The PDK used here is ASAP7 with modified .lib files: the timing, capacitance and power values were changed, while the .lef, .gds and wire RC files are unchanged. All results below are for the modified .lib, and differ from what the original PDK gives.

[src/rtl/cam_sense_pkg.sv]
`default_nettype none
// ============================================================================
// cam_sense_pkg : shared types, defaults and helpers for CAM match-line sensing
// Revision      : 1.0
// ============================================================================
package cam_sense_pkg;

  localparam int C_ROWS_DEF        = 16;
  localparam int C_SIG_W_DEF       = 8;
  localparam int C_EVAL_CYCLES_DEF = 2;
  localparam int C_MHIT_MAX_ROWS   = 256;

  typedef enum logic [2:0] {
    IDLE   = 3'd0,
    SAMP_A = 3'd1,
    EVAL   = 3'd2,
    SAMP_B = 3'd3,
    HOLD   = 3'd4
  } cam_ml_state_e;

  // Clearing the lowest set bit leaves something only if two or more were set.
  function automatic logic is_multi_hit(input logic [C_MHIT_MAX_ROWS-1:0] v);
    return (v & (v - C_MHIT_MAX_ROWS'(1))) != '0;
  endfunction

endpackage
`default_nettype wire

[src/rtl/cam_ml_sense_seq_if.sv]
`default_nettype none
// ============================================================================
// cam_ml_sense_seq_if : search request / result handshake bundle
// Optional macro      : CAM_ML_ROW_MASK_EN adds row_mask
// Revision            : 1.0
// ============================================================================
interface cam_ml_sense_seq_if #(
  parameter int ROWS  = 16,
  parameter int SIG_W = 8
) ();
  localparam int IDX_W = $clog2(ROWS);

  logic                    start;
  logic                    abort;
  logic [SIG_W-1:0]        sa_ref;
  logic [ROWS*SIG_W-1:0]   sa_signal;
`ifdef CAM_ML_ROW_MASK_EN
  logic [ROWS-1:0]         row_mask;
`endif
  logic                    busy;
  logic                    out_valid;
  logic                    out_ready;
  logic [ROWS-1:0]         match_vec;
  logic [ROWS-1:0]         pc_fault_vec;
  logic                    hit;
  logic                    multi_hit;
  logic [IDX_W-1:0]        hit_idx;

  modport master (
`ifdef CAM_ML_ROW_MASK_EN
    output row_mask,
`endif
    output start, abort, sa_ref, sa_signal, out_ready,
    input  busy, out_valid, match_vec, pc_fault_vec, hit, multi_hit, hit_idx
  );

  modport slave (
`ifdef CAM_ML_ROW_MASK_EN
    input  row_mask,
`endif
    input  start, abort, sa_ref, sa_signal, out_ready,
    output busy, out_valid, match_vec, pc_fault_vec, hit, multi_hit, hit_idx
  );
endinterface
`default_nettype wire

[src/rtl/cam_prio_enc.sv]
`default_nettype none
// ============================================================================
// cam_prio_enc : combinational lowest-index priority encoder with hit flag
// Revision     : 1.0
// ============================================================================
module cam_prio_enc #(
  parameter int ROWS  = 16,
  parameter int IDX_W = $clog2(ROWS)
) (
  input  wire logic [ROWS-1:0]  i_req,
  output logic                  o_hit,
  output logic [IDX_W-1:0]      o_idx
);

  // Scanning downward lets the lowest set row overwrite any higher one.
  always_comb begin
    o_hit = 1'b0;
    o_idx = '0;
    for (int i = ROWS - 1; i >= 0; i--) begin
      if (i_req[i]) begin
        o_hit = 1'b1;
        o_idx = IDX_W'(i);
      end
    end
  end

endmodule
`default_nettype wire

[src/rtl/cam_ml_sense_seq.sv]
`default_nettype none
// ============================================================================
// cam_ml_sense_seq : dual-sample CAM match-line sense sequencer with result regs
// Optional macro   : CAM_ML_ROW_MASK_EN (per-search row mask)
// Revision         : 1.0
// ============================================================================
module cam_ml_sense_seq
  import cam_sense_pkg::*;
#(
  parameter int ROWS        = C_ROWS_DEF,
  parameter int SIG_W       = C_SIG_W_DEF,
  parameter int EVAL_CYCLES = C_EVAL_CYCLES_DEF
) (
  input  wire logic          clk,
  input  wire logic          rst_n,
  cam_ml_sense_seq_if.slave  bus
);
  localparam int IDX_W = $clog2(ROWS);
  localparam int CNT_W = $clog2(EVAL_CYCLES + 1);

  localparam logic [2:0] ST_IDLE   = IDLE;
  localparam logic [2:0] ST_SAMP_A = SAMP_A;
  localparam logic [2:0] ST_EVAL   = EVAL;
  localparam logic [2:0] ST_SAMP_B = SAMP_B;
  localparam logic [2:0] ST_HOLD   = HOLD;

  logic [2:0]        state_q, state_d;
  logic [SIG_W-1:0]  ref_q, ref_d;
  logic [ROWS-1:0]   a_q, a_d;
  logic [CNT_W-1:0]  cnt_q, cnt_d;
  logic              out_valid_q, out_valid_d;
  logic [ROWS-1:0]   match_q, match_d;
  logic [ROWS-1:0]   pcf_q, pcf_d;
  logic              hit_q, hit_d;
  logic              multi_q, multi_d;
  logic [IDX_W-1:0]  idx_q, idx_d;
`ifdef CAM_ML_ROW_MASK_EN
  logic [ROWS-1:0]   mask_q, mask_d;
`endif

  logic [ROWS-1:0]            w_sa_out;
  logic [ROWS-1:0]            w_active;
  logic [ROWS-1:0]            w_match_new;
  logic [ROWS-1:0]            w_pcf_new;
  logic [C_MHIT_MAX_ROWS-1:0] w_mh_ext;
  logic                       w_enc_hit;
  logic [IDX_W-1:0]           w_enc_idx;

  for (genvar gi = 0; gi < ROWS; gi++) begin : g_cmp
    assign w_sa_out[gi] = bus.sa_signal[gi*SIG_W +: SIG_W] > ref_q;
  end

`ifdef CAM_ML_ROW_MASK_EN
  assign w_active = ~mask_q;
`else
  assign w_active = '1;
`endif

  // Late sample is combined directly with the early one on the SAMP_B edge.
  assign w_match_new = a_q & w_sa_out & w_active;
  assign w_pcf_new   = ~a_q & w_active;

  always_comb begin
    w_mh_ext = '0;
    w_mh_ext[ROWS-1:0] = w_match_new;
  end

  cam_prio_enc #(.ROWS(ROWS), .IDX_W(IDX_W)) u_prio_enc (
    .i_req (w_match_new),
    .o_hit (w_enc_hit),
    .o_idx (w_enc_idx)
  );

  always_comb begin
    state_d     = state_q;
    ref_d       = ref_q;
    a_d         = a_q;
    cnt_d       = cnt_q;
    out_valid_d = out_valid_q;
    match_d     = match_q;
    pcf_d       = pcf_q;
    hit_d       = hit_q;
    multi_d     = multi_q;
    idx_d       = idx_q;
`ifdef CAM_ML_ROW_MASK_EN
    mask_d      = mask_q;
`endif
    if (bus.abort) begin
      state_d     = ST_IDLE;
      out_valid_d = 1'b0;
      match_d     = '0;
      pcf_d       = '0;
      hit_d       = 1'b0;
      multi_d     = 1'b0;
      idx_d       = '0;
    end else begin
      case (state_q)
        ST_IDLE: begin
          if (bus.start) begin
            ref_d   = bus.sa_ref;
`ifdef CAM_ML_ROW_MASK_EN
            mask_d  = bus.row_mask;
`endif
            state_d = ST_SAMP_A;
          end
        end
        ST_SAMP_A: begin
          a_d     = w_sa_out;
          cnt_d   = CNT_W'(EVAL_CYCLES - 1);
          state_d = ST_EVAL;
        end
        ST_EVAL: begin
          if (cnt_q == '0) state_d = ST_SAMP_B;
          else             cnt_d   = cnt_q - CNT_W'(1);
        end
        ST_SAMP_B: begin
          match_d     = w_match_new;
          pcf_d       = w_pcf_new;
          hit_d       = w_enc_hit;
          multi_d     = is_multi_hit(w_mh_ext);
          idx_d       = w_enc_idx;
          out_valid_d = 1'b1;
          state_d     = ST_HOLD;
        end
        ST_HOLD: begin
          if (bus.out_ready) begin
            out_valid_d = 1'b0;
            if (bus.start) begin
              ref_d   = bus.sa_ref;
`ifdef CAM_ML_ROW_MASK_EN
              mask_d  = bus.row_mask;
`endif
              state_d = ST_SAMP_A;
            end else begin
              state_d = ST_IDLE;
            end
          end
        end
        default: state_d = ST_IDLE;
      endcase
    end
  end

  always_ff @(posedge clk or negedge rst_n) begin
    if (!rst_n) begin
      state_q     <= ST_IDLE;
      ref_q       <= '0;
      a_q         <= '0;
      cnt_q       <= '0;
      out_valid_q <= 1'b0;
      match_q     <= '0;
      pcf_q       <= '0;
      hit_q       <= 1'b0;
      multi_q     <= 1'b0;
      idx_q       <= '0;
`ifdef CAM_ML_ROW_MASK_EN
      mask_q      <= '0;
`endif
    end else begin
      state_q     <= state_d;
      ref_q       <= ref_d;
      a_q         <= a_d;
      cnt_q       <= cnt_d;
      out_valid_q <= out_valid_d;
      match_q     <= match_d;
      pcf_q       <= pcf_d;
      hit_q       <= hit_d;
      multi_q     <= multi_d;
      idx_q       <= idx_d;
`ifdef CAM_ML_ROW_MASK_EN
      mask_q      <= mask_d;
`endif
    end
  end

  assign bus.busy         = (state_q != ST_IDLE);
  assign bus.out_valid    = out_valid_q;
  assign bus.match_vec    = match_q;
  assign bus.pc_fault_vec = pcf_q;
  assign bus.hit          = hit_q;
  assign bus.multi_hit    = multi_q;
  assign bus.hit_idx      = idx_q;

endmodule
`default_nettype wire

[src/flat_wrapper.sv]
// flat-port wrapper written by rule: the top's interface ports become plain ports
module cam_ml_sense_seq_flat import cam_sense_pkg::*;
#(
  parameter int ROWS        = C_ROWS_DEF,
  parameter int SIG_W       = C_SIG_W_DEF,
  parameter int EVAL_CYCLES = C_EVAL_CYCLES_DEF
)
  (clk, rst_n, bus_start, bus_abort, bus_sa_ref, bus_sa_signal, bus_out_ready, bus_busy, bus_out_valid, bus_match_vec, bus_pc_fault_vec, bus_hit, bus_multi_hit, bus_hit_idx);
  cam_ml_sense_seq_if #(.ROWS(ROWS), .SIG_W(SIG_W)) bus_i ();
  input  wire logic clk;
  input  wire logic rst_n;
  input wire logic [$bits(bus_i.start)-1:0] bus_start;
  input wire logic [$bits(bus_i.abort)-1:0] bus_abort;
  input wire logic [$bits(bus_i.sa_ref)-1:0] bus_sa_ref;
  input wire logic [$bits(bus_i.sa_signal)-1:0] bus_sa_signal;
  input wire logic [$bits(bus_i.out_ready)-1:0] bus_out_ready;
  output wire logic [$bits(bus_i.busy)-1:0] bus_busy;
  output wire logic [$bits(bus_i.out_valid)-1:0] bus_out_valid;
  output wire logic [$bits(bus_i.match_vec)-1:0] bus_match_vec;
  output wire logic [$bits(bus_i.pc_fault_vec)-1:0] bus_pc_fault_vec;
  output wire logic [$bits(bus_i.hit)-1:0] bus_hit;
  output wire logic [$bits(bus_i.multi_hit)-1:0] bus_multi_hit;
  output wire logic [$bits(bus_i.hit_idx)-1:0] bus_hit_idx;
  assign bus_i.start = bus_start;
  assign bus_i.abort = bus_abort;
  assign bus_i.sa_ref = bus_sa_ref;
  assign bus_i.sa_signal = bus_sa_signal;
  assign bus_i.out_ready = bus_out_ready;
  assign bus_busy = bus_i.busy;
  assign bus_out_valid = bus_i.out_valid;
  assign bus_match_vec = bus_i.match_vec;
  assign bus_pc_fault_vec = bus_i.pc_fault_vec;
  assign bus_hit = bus_i.hit;
  assign bus_multi_hit = bus_i.multi_hit;
  assign bus_hit_idx = bus_i.hit_idx;
  cam_ml_sense_seq #(.ROWS(ROWS), .SIG_W(SIG_W), .EVAL_CYCLES(EVAL_CYCLES)) u_core (.clk(clk), .rst_n(rst_n), .bus(bus_i));
endmodule
[config.mk]
export PLATFORM = asap7
export DESIGN_NAME = cam_ml_sense_seq_flat
export DESIGN_NICKNAME = d
export VERILOG_FILES = /design/src/rtl/cam_sense_pkg.sv /design/src/rtl/cam_ml_sense_seq_if.sv /design/src/rtl/cam_prio_enc.sv /design/src/rtl/cam_ml_sense_seq.sv /design/src/flat_wrapper.sv
export SDC_FILE = /design/constraint.sdc
export NUM_CORES = 1
export LEC_CHECK = 0
export BUFFER_PORTS_ARGS = -buffer_cell BUFx2_ASAP7_75t_R
export CORE_AREA = 2 2 17.2 17.4
export CORNER = WC
export DETAILED_ROUTE_END_ITERATION = 8
export DIE_AREA = 0 0 19.2 19.4
export PLACE_DENSITY_LB_ADDON = 0.15
export SKIP_CTS_REPAIR_TIMING = 1
export SLEW_MARGIN = 20
export SYNTH_ARGS = -nofsm -noshare
export SYNTH_HDL_FRONTEND = slang
export SYNTH_SLANG_ARGS = --single-unit
export WC_NLDM_LIB_FILES = /design/modified/asap7sc7p5t_AO_RVT_SS_nldm_211120.lib /design/modified/asap7sc7p5t_INVBUF_RVT_SS_nldm_220122.lib /design/modified/asap7sc7p5t_OA_RVT_SS_nldm_211120.lib /design/modified/asap7sc7p5t_SIMPLE_RVT_SS_nldm_211120.lib /design/modified/asap7sc7p5t_SEQ_RVT_SS_nldm_220123.lib
[constraint.sdc]
# times in ps, capacitances in fF
create_clock -name clk -period 800 [get_ports clk]
set_input_delay 200 -clock clk [delete_from_list [all_inputs] [get_ports clk]]
set_output_delay 200 -clock clk [all_outputs]
set_load 5 [all_outputs]
[asap7_excerpts/config.mk]
# Some lines of asap7/config.mk
# A value set with ?= is a default, which the design's own settings replace.
export DONT_USE_CELLS          = *x1p*_ASAP7* *xp*_ASAP7*
export DONT_USE_CELLS          += SDF* ICG*
export IO_PLACER_H             ?= M4
export IO_PLACER_V             ?= M5
export PLACE_DENSITY ?= 0.60
export MIN_ROUTING_LAYER       ?= M2
export MIN_CLK_ROUTING_LAYER   ?= M4
export MAX_ROUTING_LAYER       ?= M7
[asap7_excerpts/tech.lef]
# Some lines of asap7/lef/asap7_tech_1x_201209.lef
LAYER M2
  TYPE ROUTING ;
  DIRECTION HORIZONTAL ;
  WIDTH 0.018 ;
  PITCH 0.045 0.036 ;
END M2
LAYER M3
  TYPE ROUTING ;
  DIRECTION VERTICAL ;
  PITCH 0.036 ;
  WIDTH 0.018 ;
END M3
LAYER M4
  TYPE ROUTING ;
  DIRECTION HORIZONTAL ;
  PITCH 0.048 ;
  WIDTH 0.024 ;
END M4
LAYER M5
  TYPE ROUTING ;
  DIRECTION VERTICAL ;
  PITCH 0.048 ;
  WIDTH 0.024 ;
END M5
LAYER M6
  TYPE ROUTING ;
  DIRECTION HORIZONTAL ;
  PITCH 0.064 ;
  WIDTH 0.032 ;
END M6
LAYER M7
  TYPE ROUTING ;
  DIRECTION VERTICAL ;
  PITCH 0.064 ;
  WIDTH 0.032 ;
  TYPE ROUTING ;
  DIRECTION VERTICAL ;
END M7
# Some lines of asap7/lef/asap7sc7p5t_28_R_1x_220121a.lef
SITE asap7sc7p5t
  CLASS CORE ;
  SIZE 0.054 BY 0.270 ;
END asap7sc7p5t
[asap7_excerpts/setRC.tcl]
# Some lines of asap7/setRC.tcl
# Resistance in kohm and capacitance in fF, per um of wire. Final timing uses extracted values instead.
set_layer_rc -layer M2 -resistance 4.62311E-02 -capacitance 1.84542E-01
set_layer_rc -layer M3 -resistance 3.63251E-02 -capacitance 1.53955E-01
set_layer_rc -layer M4 -resistance 2.03083E-02 -capacitance 1.89434E-01
set_layer_rc -layer M5 -resistance 1.93005E-02 -capacitance 1.71593E-01
set_layer_rc -layer M6 -resistance 1.18619E-02 -capacitance 1.76146E-01
set_layer_rc -layer M7 -resistance 1.25311E-02 -capacitance 1.47030E-01
set_wire_rc -signal -resistance 3.23151E-02 -capacitance 1.73323E-01
set_wire_rc -clock -resistance 5.13971E-02 -capacitance 1.44549E-01
[asap7_excerpts/modified/cells.lib]
/* modified .lib: these are not the original PDK's values */
/* An excerpt, not the whole library; the values are the modified ones that the flow read. Cells:
   for some kinds of gate, the type with the most instances after synthesis. Some cells of the worst
   setup path after layout are included. Some of that path's arcs have their delay table, with only
   the index points near the path's slews and loads. Where several tables fit an arc's edges, the
   slowest sets its delay; tables that set no delay on this path are left out. The other tables are
   samples, cut to their first index points. Units and nominal conditions, the same in each file,
   are given once. Other cells, attributes and tables are omitted. */
/* /design/modified/asap7sc7p5t_AO_RVT_SS_nldm_211120.lib (modified) */
library (asap7sc7p5t_AO_RVT_SS_nldm_211120) {
  delay_model : table_lookup;
  capacitive_load_unit (1,ff);
  leakage_power_unit : "1pW";
  time_unit : "1ps";
  voltage_unit : "1V";
  nom_voltage : 0.63;
  lu_table_template (delay_template_7x7_x1) {
    variable_1 : input_net_transition;
    variable_2 : total_output_net_capacitance;
  }
  power_lut_template (power_template_7x7_x1) {
    variable_1 : input_transition_time;
    variable_2 : total_output_net_capacitance;
  }
  cell (AO221x1_ASAP7_75t_R) {
    area : 0.1458;
    pin (Y) {
      direction : output;
      function : "(A1 * A2) + (B1 * B2) + (C)";
      timing () {
        related_pin : "C";
        timing_sense : positive_unate;
        timing_type : combinational;
        when : "(A1 * !A2 * B1 * !B2)";
        cell_fall (delay_template_7x7_x1) {
          index_1 ("20, 40, 80");
          index_2 ("0.72, 1.44");
          values ( \
            "50.8247, 56.7067", \
            "55.5403, 61.4126", \
            "63.9941, 70.0714" \
          );
        }
      }
    }
    pin (A1) {
      direction : input;
      capacitance : 0.327866;
    }
    pin (A2) {
      direction : input;
      capacitance : 0.303501;
    }
    pin (B1) {
      direction : input;
      capacitance : 0.362742;
    }
    pin (B2) {
      direction : input;
      capacitance : 0.338296;
    }
    pin (C) {
      direction : input;
      capacitance : 0.335921;
    }
  }
  cell (AO22x1_ASAP7_75t_R) {
    area : 0.13122;
    leakage_power () {
      value : 1812.14;
    }
    pin (Y) {
      direction : output;
      function : "(A1 * A2) + (B1 * B2)";
      timing () {
        related_pin : "A2";
        timing_sense : positive_unate;
        timing_type : combinational;
        when : "(A1 * !B1 * B2)";
        cell_fall (delay_template_7x7_x1) {
          index_1 ("5, 10, 20");
          index_2 ("1.44, 2.88");
          values ( \
            "44.7696, 53.6696", \
            "46.1825, 55.1018", \
            "48.7438, 57.6653" \
          );
        }
      }
      internal_power () {
        related_pin : "B2";
        when : "(!A1 * !A2 * B1)";
        rise_power (power_template_7x7_x1) {
          index_1 ("5, 10, 20");
          index_2 ("0.72, 1.44");
          values ( \
            "0.0579915, 0.0601548", \
            "0.0568962, 0.058927", \
            "0.0549962, 0.0567389" \
          );
        }
      }
    }
    pin (A1) {
      direction : input;
      capacitance : 0.260561;
    }
    pin (A2) {
      direction : input;
      capacitance : 0.285509;
    }
    pin (B1) {
      direction : input;
      capacitance : 0.277358;
    }
    pin (B2) {
      direction : input;
      capacitance : 0.296536;
    }
  }
}
/* /design/modified/asap7sc7p5t_INVBUF_RVT_SS_nldm_220122.lib (modified) */
library (asap7sc7p5t_INVBUF_RVT_SS_nldm_211120) {
  lu_table_template (delay_template_7x7_x1) {
    variable_1 : input_net_transition;
    variable_2 : total_output_net_capacitance;
  }
  power_lut_template (power_template_7x7_x1) {
    variable_1 : input_transition_time;
    variable_2 : total_output_net_capacitance;
  }
  cell (BUFx2_ASAP7_75t_R) {
    area : 0.0729;
    leakage_power () {
      value : 2677.98;
    }
    pin (Y) {
      direction : output;
      function : "A";
      timing () {
        related_pin : "A";
        timing_sense : positive_unate;
        timing_type : combinational;
        cell_fall (delay_template_7x7_x1) {
          index_1 ("5, 10");
          index_2 ("1.44, 2.88");
          values ( \
            "18.8293, 21.9894", \
            "19.9527, 23.1026" \
          );
        }
      }
      internal_power () {
        related_pin : "A";
        rise_power (power_template_7x7_x1) {
          index_1 ("5, 10, 20");
          index_2 ("1.44, 2.88, 5.76");
          values ( \
            "0.0931151, 0.0973563, 0.100675", \
            "0.0918279, 0.0959269, 0.0992814", \
            "0.0889957, 0.0924691, 0.0960106" \
          );
        }
      }
    }
    pin (A) {
      direction : input;
      capacitance : 0.38494;
    }
  }
  cell (INVx1_ASAP7_75t_R) {
    area : 0.04374;
    leakage_power () {
      value : 1237.53;
    }
    pin (Y) {
      direction : output;
      function : "!A";
      timing () {
        related_pin : "A";
        timing_sense : negative_unate;
        timing_type : combinational;
        cell_rise (delay_template_7x7_x1) {
          index_1 ("5, 10");
          index_2 ("0.72, 1.44, 2.88");
          values ( \
            "8.44563, 12.4298, 20.2969", \
            "9.94968, 13.9613, 21.8374" \
          );
        }
      }
    }
    pin (A) {
      direction : input;
      capacitance : 0.463013;
    }
  }
}
/* /design/modified/asap7sc7p5t_OA_RVT_SS_nldm_211120.lib (modified) */
library (asap7sc7p5t_OA_RVT_SS_nldm_211120) {
  lu_table_template (delay_template_7x7_x1) {
    variable_1 : input_net_transition;
    variable_2 : total_output_net_capacitance;
  }
  cell (OA211x2_ASAP7_75t_R) {
    area : 0.11664;
    leakage_power () {
      value : 3187.5;
    }
    pin (Y) {
      direction : output;
      function : "(A1 * B * C) + (A2 * B * C)";
    }
    pin (A1) {
      direction : input;
      capacitance : 0.393691;
    }
    pin (A2) {
      direction : input;
      capacitance : 0.418821;
    }
    pin (B) {
      direction : input;
      capacitance : 0.3175;
    }
    pin (C) {
      direction : input;
      capacitance : 0.326386;
    }
  }
  cell (OA222x2_ASAP7_75t_R) {
    area : 0.17496;
    pin (Y) {
      direction : output;
      function : "(A1 * B1 * C1) + (A1 * B1 * C2) + (A1 * B2 * C1) + (A1 * B2 * C2) + (A2 * B1 * C1) + (A2 * B1 * C2) + (A2 * B2 * C1) + (A2 * B2 * C2)";
      timing () {
        related_pin : "A2";
        timing_sense : positive_unate;
        timing_type : combinational;
        when : "(!A1 * !B1 * B2 * !C1 * C2)";
        cell_fall (delay_template_7x7_x1) {
          index_1 ("10, 20, 40");
          index_2 ("1.44, 2.88, 5.76");
          values ( \
            "38.947, 44.2159, 52.5576", \
            "41.0129, 46.2779, 54.6349", \
            "45.1567, 50.409, 58.7663" \
          );
        }
      }
    }
    pin (A1) {
      direction : input;
      capacitance : 0.476497;
    }
    pin (A2) {
      direction : input;
      capacitance : 0.43814;
    }
    pin (B1) {
      direction : input;
      capacitance : 0.43758;
    }
    pin (B2) {
      direction : input;
      capacitance : 0.399891;
    }
    pin (C1) {
      direction : input;
      capacitance : 0.440591;
    }
    pin (C2) {
      direction : input;
      capacitance : 0.414423;
    }
  }
}
/* /design/modified/asap7sc7p5t_SIMPLE_RVT_SS_nldm_211120.lib (modified) */
library (asap7sc7p5t_SIMPLE_RVT_SS_nldm_211120) {
  lu_table_template (delay_template_7x7_x1) {
    variable_1 : input_net_transition;
    variable_2 : total_output_net_capacitance;
  }
  cell (AND2x2_ASAP7_75t_R) {
    area : 0.08748;
    leakage_power () {
      value : 3161.84;
    }
    pin (Y) {
      direction : output;
      function : "(A * B)";
      timing () {
        related_pin : "A";
        timing_sense : positive_unate;
        timing_type : combinational;
        cell_rise (delay_template_7x7_x1) {
          index_1 ("5, 10");
          index_2 ("1.44, 2.88, 5.76");
          values ( \
            "20.1154, 24.1488, 31.2528", \
            "21.1291, 25.1605, 32.2694" \
          );
        }
      }
    }
    pin (A) {
      direction : input;
      capacitance : 0.335622;
    }
    pin (B) {
      direction : input;
      capacitance : 0.367791;
    }
  }
  cell (MAJx2_ASAP7_75t_R) {
    area : 0.13122;
    leakage_power () {
      value : 5569.65;
    }
    pin (Y) {
      direction : output;
      function : "(A * B) + (A * C) + (B * C)";
      timing () {
        related_pin : "A";
        timing_sense : positive_unate;
        timing_type : combinational;
        cell_rise (delay_template_7x7_x1) {
          index_1 ("5, 10");
          index_2 ("1.44, 2.88, 5.76");
          values ( \
            "18.3918, 21.8077, 27.7231", \
            "19.2765, 22.6829, 28.6055" \
          );
        }
      }
    }
    pin (A) {
      direction : input;
      capacitance : 0.439145;
    }
    pin (B) {
      direction : input;
      capacitance : 0.826522;
    }
    pin (C) {
      direction : input;
      capacitance : 0.697271;
    }
  }
  cell (NAND2x1_ASAP7_75t_R) {
    area : 0.08748;
    leakage_power () {
      value : 1223.88;
    }
    pin (Y) {
      direction : output;
      function : "(!A) + (!B)";
      timing () {
        related_pin : "A";
        timing_sense : negative_unate;
        timing_type : combinational;
        cell_rise (delay_template_7x7_x1) {
          index_1 ("5, 10");
          index_2 ("0.72, 1.44, 2.88");
          values ( \
            "14.6433, 19.2865, 28.3773", \
            "16.2518, 20.9348, 30.0633" \
          );
        }
      }
    }
    pin (A) {
      direction : input;
      capacitance : 0.971144;
    }
    pin (B) {
      direction : input;
      capacitance : 0.970666;
    }
  }
  cell (NOR2x1_ASAP7_75t_R) {
    area : 0.08748;
    leakage_power () {
      value : 2150.52;
    }
    pin (Y) {
      direction : output;
      function : "(!A * !B)";
      timing () {
        related_pin : "A";
        timing_sense : negative_unate;
        timing_type : combinational;
        cell_rise (delay_template_7x7_x1) {
          index_1 ("5, 10, 20");
          index_2 ("0.72, 1.44");
          values ( \
            "9.06405, 12.0866", \
            "10.1249, 13.1699", \
            "11.9614, 15.0292" \
          );
        }
      }
    }
    pin (A) {
      direction : input;
      capacitance : 1.01542;
    }
    pin (B) {
      direction : input;
      capacitance : 1.03211;
    }
  }
  cell (OR3x1_ASAP7_75t_R) {
    area : 0.08748;
    leakage_power () {
      value : 2247.25;
    }
    pin (Y) {
      direction : output;
      function : "(A) + (B) + (C)";
      timing () {
        related_pin : "A";
        timing_sense : positive_unate;
        timing_type : combinational;
        cell_fall (delay_template_7x7_x1) {
          index_1 ("10, 20");
          index_2 ("1.44, 2.88");
          values ( \
            "51.6584, 61.6858", \
            "54.1144, 64.1269" \
          );
        }
      }
      timing () {
        related_pin : "B";
        timing_sense : positive_unate;
        timing_type : combinational;
        cell_fall (delay_template_7x7_x1) {
          index_1 ("20, 40");
          index_2 ("0.72, 1.44");
          values ( \
            "50.6375, 56.7647", \
            "55.4687, 61.6121" \
          );
        }
      }
    }
    pin (A) {
      direction : input;
      capacitance : 0.587622;
    }
    pin (B) {
      direction : input;
      capacitance : 0.546666;
    }
    pin (C) {
      direction : input;
      capacitance : 0.547224;
    }
  }
  cell (OR5x1_ASAP7_75t_R) {
    area : 0.11664;
    pin (Y) {
      direction : output;
      function : "(A) + (B) + (C) + (D) + (E)";
      timing () {
        related_pin : "D";
        timing_sense : positive_unate;
        timing_type : combinational;
        cell_fall (delay_template_7x7_x1) {
          index_1 ("10, 20, 40, 80");
          index_2 ("2.88, 5.76, 11.52");
          values ( \
            "98.7188, 118.796, 153.098", \
            "100.895, 120.94, 155.282", \
            "104.533, 124.592, 158.901", \
            "110.797, 130.839, 165.211" \
          );
        }
      }
    }
    pin (A) {
      direction : input;
      capacitance : 0.516872;
    }
    pin (B) {
      direction : input;
      capacitance : 0.465171;
    }
    pin (C) {
      direction : input;
      capacitance : 0.463518;
    }
    pin (D) {
      direction : input;
      capacitance : 0.464887;
    }
    pin (E) {
      direction : input;
      capacitance : 0.504687;
    }
  }
  cell (TIEHIx1_ASAP7_75t_R) {
    area : 0.04374;
    leakage_power () {
      value : 1.61378;
    }
    pin (H) {
      direction : output;
      function : "1";
    }
  }
  cell (XNOR2x2_ASAP7_75t_R) {
    area : 0.16038;
    leakage_power () {
      value : 4755.94;
    }
    pin (Y) {
      direction : output;
      function : "(A * B) + (!A * !B)";
      timing () {
        related_pin : "A";
        timing_sense : positive_unate;
        timing_type : combinational;
        when : "B";
        cell_rise (delay_template_7x7_x1) {
          index_1 ("5, 10, 20");
          index_2 ("1.44, 2.88");
          values ( \
            "22.8804, 27.103", \
            "23.8299, 28.054", \
            "25.7014, 29.9178" \
          );
        }
      }
    }
    pin (A) {
      direction : input;
      capacitance : 0.658599;
    }
    pin (B) {
      direction : input;
      capacitance : 0.626917;
    }
  }
}
/* /design/modified/asap7sc7p5t_SEQ_RVT_SS_nldm_220123.lib (modified) */
library (asap7sc7p5t_SEQ_RVT_SS_nldm_220123) {
  lu_table_template (delay_template_7x7) {
    variable_1 : input_net_transition;
    variable_2 : total_output_net_capacitance;
  }
  power_lut_template (passive_power_template_7x1) {
    variable_1 : input_transition_time;
  }
  cell (DFFASRHQNx1_ASAP7_75t_R) {
    area : 0.37908;
    leakage_power () {
      value : 4524.96;
    }
    pin (QN) {
      direction : output;
      function : "IQN";
      timing () {
        related_pin : "CLK";
        timing_sense : non_unate;
        timing_type : rising_edge;
        cell_rise (delay_template_7x7) {
          index_1 ("5, 10, 20");
          index_2 ("0.72, 1.44");
          values ( \
            "48.2631, 53.4668", \
            "49.442, 54.6551", \
            "51.8217, 57.0398" \
          );
        }
      }
    }
    pin (CLK) {
      direction : input;
      capacitance : 0.360205;
      internal_power () {
        when : "(!D * !RESETN * !SETN * !QN)";
        rise_power (passive_power_template_7x1) {
          index_1 ("5, 10, 20");
          values ( \
            "0.199532, 0.198054, 0.195714" \
          );
        }
      }
    }
    pin (D) {
      direction : input;
      capacitance : 0.438083;
    }
    pin (RESETN) {
      direction : input;
      capacitance : 0.584341;
    }
    pin (SETN) {
      direction : input;
      capacitance : 0.85192;
    }
    ff (IQN,IQNN) {
      clear : "!SETN";
      clocked_on : "CLK";
      next_state : "!D";
      preset : "!RESETN";
    }
  }
}
The following results are with the modified .lib, not the original.
# --- The excerpt's cells in the synthesized netlist ---
synth_cell_usage:
  columns: ["cell_type", "n", "area_um2"]
  rows:
  - ["BUFx2", 93, 6.780]
  - ["INVx1", 71, 3.106]
  - ["DFFASRHQNx1", 68, 25.777]
  - ["AO22x1", 46, 6.036]
  - ["AND2x2", 40, 3.499]
  - ["NOR2x1", 31, 2.712]
  - ["OA211x2", 27, 3.149]
  - ["NAND2x1", 27, 2.362]
  - ["OR3x1", 26, 2.274]
  - ["XNOR2x2", 23, 3.689]
  - ["MAJx2", 20, 2.624]
  - ["OR5x1", 10, 1.166]
  - ["AO221x1", 8, 1.166]
  - ["OA222x2", 2, 0.350]
  - ["TIEHIx1", 1, 0.044]
  - ["other types (21)", 220, 26.215]
  - ["all cells", 713, 90.950]

# --- Cell delays on the worst setup path of the routed design ---
# With extracted wires. A load is pins plus wire; the timer also models wire resistance, so a delay can differ from the table's value at that load.
layout_launch:
  path_type: "input-to-reg"
  input_arrival_ps: 200.0
layout_arcs:
  columns: ["cell_type", "pins", "edges", "input_wire_delay_ps", "in_slew_ps", "fanout", "output_load_fF", "arc_delay_ps", "out_arrival_ps"]
  rows:
  - ["BUFx2", "A to Y", "fall to fall", 0.0, 0.1, 2, 1.04, 16.8, 216.9]
  - ["AO22x1", "A2 to Y", "fall to fall", 0.1, 8.7, 3, 1.51, 46.2, 263.2]
  - ["AO221x1", "C to Y", "fall to fall", 0.0, 27.5, 2, 0.99, 54.8, 318.0]
  - ["OA222x2", "A2 to Y", "fall to fall", 0.0, 23.1, 1, 0.76, 39.2, 357.2]
  - ["OR3x1", "A to Y", "fall to fall", 0.1, 15.0, 2, 1.46, 53.0, 410.2]
  - ["OR5x1", "D to Y", "fall to fall", 0.2, 29.4, 3, 2.97, 102.9, 513.4]
  - ["OR3x1", "C to Y", "fall to fall", 0.6, 56.5, 2, 1.37, 63.7, 577.7]
  - ["OR3x1", "B to Y", "fall to fall", 0.1, 29.1, 1, 0.48, 50.8, 628.6]
  - ["AO221x1", "B1 to Y", "fall to fall", 0.0, 18.1, 1, 0.48, 45.0, 673.6]
  - ["AO222x2", "B2 to Y", "fall to fall", 0.0, 17.9, 1, 0.59, 67.1, 740.7]
layout_capture:
  t_arrival_ps: 740.8
  t_required_ps: 850.3
  slack_ps: 109.5

The following results are with the modified .lib, not the original.
==> out/summary.txt <==
period utilization: 86.3%
switching pwr: 140 uW
Synth Area per Inst: 0.128 sq um
TritonRoute pass-1 iters: 4
Worst-Margin Slew: 212 ps
Synth Instances: 713
final setup vio count: 0
drt wl/cell: 2.44 um
Ys Warns: 1
Cells after DPL: 988
asr flop ratio synth: 100%
combinational power share: 59.0%
Clock power frac: 14.3%
internal power: 165 uW
Crit path max-delay family: simple AND/OR/NAND/NOR gates
total number of vias: 7393
Seq/Total Area, Yosys: 28.3%
Iter 0 DRT Violations: 186
Tmin final: 690 ps
Worst Path Max Fanout: 3
Worst path max stage delay: 103 ps
Hold Vio Cnt, Final: 0
Crit-path slowest cell: OR5x1
CP arrival: 741 ps
Slew Limit Fails: 0
LEAKAGE: 1.45 uW
CORE AREA: 229 sq um
Max clock buf depth: 2
FILL cells: 1294
CP required: 850 ps
CTS Root Cell: BUFx4
n_diodes: 0
unrepaired setup endpoints after global routing: false
Final Skew: 5.08 ps
Layout Nets: 1028
Post-synth top flop: DFFASRHQNx1
Worst-path clk slew: 23 ps
CP Capture Type: flop
DPL Wire Length: 1980 um
final non-filler cell total: 1004
Placed Instance Area: 104 sq um
Max IR drop VDD: 0.706 mV
H-tree Lvls: 3
library cells used by synthesis: 36
pin count of the biggest net entering global routing: 69
Clock Sink Count: 68
DRC: 0
Final Util: 46.4%
DRT Wirelength: 2450 um
Seq cells post-synth: 68
Buf/Inv on CP: 1
Relative slew margins: 33.6%
Seq pwr share: 26.7%
fmax: 1450 MHz
die area: 372 sq um
share of layout cells above drive strength 1: 46.2%
crit path kind: input pin to flop
status: completed
gr ovfl total: 0
# port buffers: 180
global-route wire length before repair: 3620 um
vias in the first global route: 6404
pwr dens: 2900 nW/um^2
CP Launch Type: input pin
synthesized area: 91.0 sq um
Die X-Extent: 19.2 um
Overall Global Routing Usage: 7.60%
IO Count: 181
Die H: 19.4 um
CTS buffer count: 9
total negative slack: 0 ps
Placer Congestion: 0.565
design area: 106 sq um
CTS tree: built
worst hold path class: flop to flop
via/cell ratio: 7.36
Final ANT Viol Nets: 0
switching part of the total power: 45.7%
Initial Util: 39.8%
Area Growth Syn to Fin: 16.6%
row count: 56
CP most frequent cell: OR3x1
max-cap violation count: 0
Skew-Pair Late Insertion Delay: 60 ps
critical-path cell list: BUFx2, AO22x1, AO221x1, OA222x2, OR3x1, OR5x1, OR3x1, OR3x1, AO221x1, AO222x2
area by class of cell:
type	instances	area (sq um)	share of cell area [%]
tap	112	3.27	3.08
sequential	68	25.8	24.3
clock buffer	9	0.919	0.866
inverter	71	3.11	2.93
tie	68	2.97	2.80
timing repair buffer	191	14.1	13.3
clock inverter	7	0.948	0.893
multi-input combinational	478	55.0	51.8
per-stage QoR:
stage	total power, uW	setup slack [ps]	hold WS [ps]
6_report	307	110	54.0
3_3_place_gp	264	56.9	54.6
4_1_cts	308	115	54.0
3_5_place_dp	264	52.5	54.1
2_1_floorplan	237	62.0	50.0
5_1_grt	323	108	56.8
layer usage:
metal / track usage [%] / vias up / routed length, um
M1: - / 2817 / -
M2: 17.4 / 4053 / 1000
M3: 12.4 / 413 / 995
M4: 4.17 / 110 / 268
M5: 3.97 / 0 / 186
M6: 0 / 0 / 0
M7: 0 / - / 0
cell families after synthesis:
logic type,Yosys count,share of synthesized area (%)
compound gates,233,32.6
xor+xnor,31,5.47
fa+ha+maj,20,2.89
buf+inv,166,11.2
flops,68,28.3
other cells,1,0.0481
simple gates,194,19.4
sequential cells by signal, indices dropped and copies added, names as in the netlist, 2 cells and up:
signal	count
u_core.a_q	16
u_core.state_q	3
u_core.bus.match_vec	16
u_core.ref_q	8
u_core.bus.hit_idx	4
u_core.bus.pc_fault_vec	16
u_core.cnt_q	2
power groups by stage:
stage	sequential [uW]	clock [uW]	combinational (uW)
global placement	83.3	0	181
floorplan	77.2	0	160
finish	82.0	43.9	181
global route	83.3	47.1	192
CTS	82.1	44.4	181
detailed placement	83.3	0	181
Yosys cell counts (all sizes together), types with 11 or more instances:
cell type | count | share of area, %
MAJ | 20 | 2.9
BUF | 95 | 7.8
AND4 | 11 | 1.2
INV | 71 | 3.4
AND2 | 40 | 3.8
DFFASRHQN | 68 | 28
OA22 | 24 | 3.8
AO32 | 13 | 1.7
OR3 | 26 | 2.5
OA211 | 27 | 3.5
AO21 | 32 | 3.1
AO22 | 46 | 6.6
NOR2 | 31 | 3.0
OR2 | 23 | 2.2
OA21 | 26 | 2.9
XNOR2 | 23 | 4.1
AND3 | 17 | 1.6
NAND2 | 27 | 2.6
cells in the final DEF, fill, tap and decap left out, types with 11 or more instances in the layout:
| cell | netlist | layout |
|---|---|---|
| AND4x1 | 11 | 11 |
| XNOR2x2 | 23 | 23 |
| OA21x2 | 26 | 26 |
| AND2x2 | 40 | 40 |
| AO21x1 | 32 | 32 |
| INVx1 | 71 | 71 |
| AO22x1 | 46 | 46 |
| OR2x2 | 23 | 23 |
| NOR2x1 | 31 | 31 |
| AO32x1 | 13 | 13 |
| TIEHIx1 | 1 | 68 |
| DFFASRHQNx1 | 68 | 68 |
| BUFx2 | 93 | 180 |
| MAJx2 | 20 | 20 |
| OA22x2 | 24 | 24 |
| NAND2x1 | 27 | 27 |
| AND3x1 | 17 | 17 |
| OA211x2 | 27 | 27 |
| OR3x1 | 26 | 26 |
path summary, 6_finish.rpt:
kind                            cells past startpoint                                      end  slack (ps)                            startpoint
worst min register to register                      1     u_core.bus.match_vec[13]$_DFFE_PN0P_          54  u_core.bus.match_vec[13]$_DFFE_PN0P_
worst max-delay path                               10         u_core.bus.multi_hit$_DFFE_PN0P_         110                     bus_sa_signal[13]
min in group asynchronous                           2  u_core.bus.pc_fault_vec[10]$_DFFE_PN0P_         189                                 rst_n
worst max register to register                     10         u_core.bus.multi_hit$_DFFE_PN0P_         165           u_core.ref_q[5]$_DFFE_PN0P_
worst min-delay path                                1     u_core.bus.match_vec[13]$_DFFE_PN0P_          54  u_core.bus.match_vec[13]$_DFFE_PN0P_
max in group asynchronous                           2        u_core.bus.hit_idx[0]$_DFFE_PN0P_         559                                 rst_n
No activity file was read; power rests on OpenSTA's default activity.
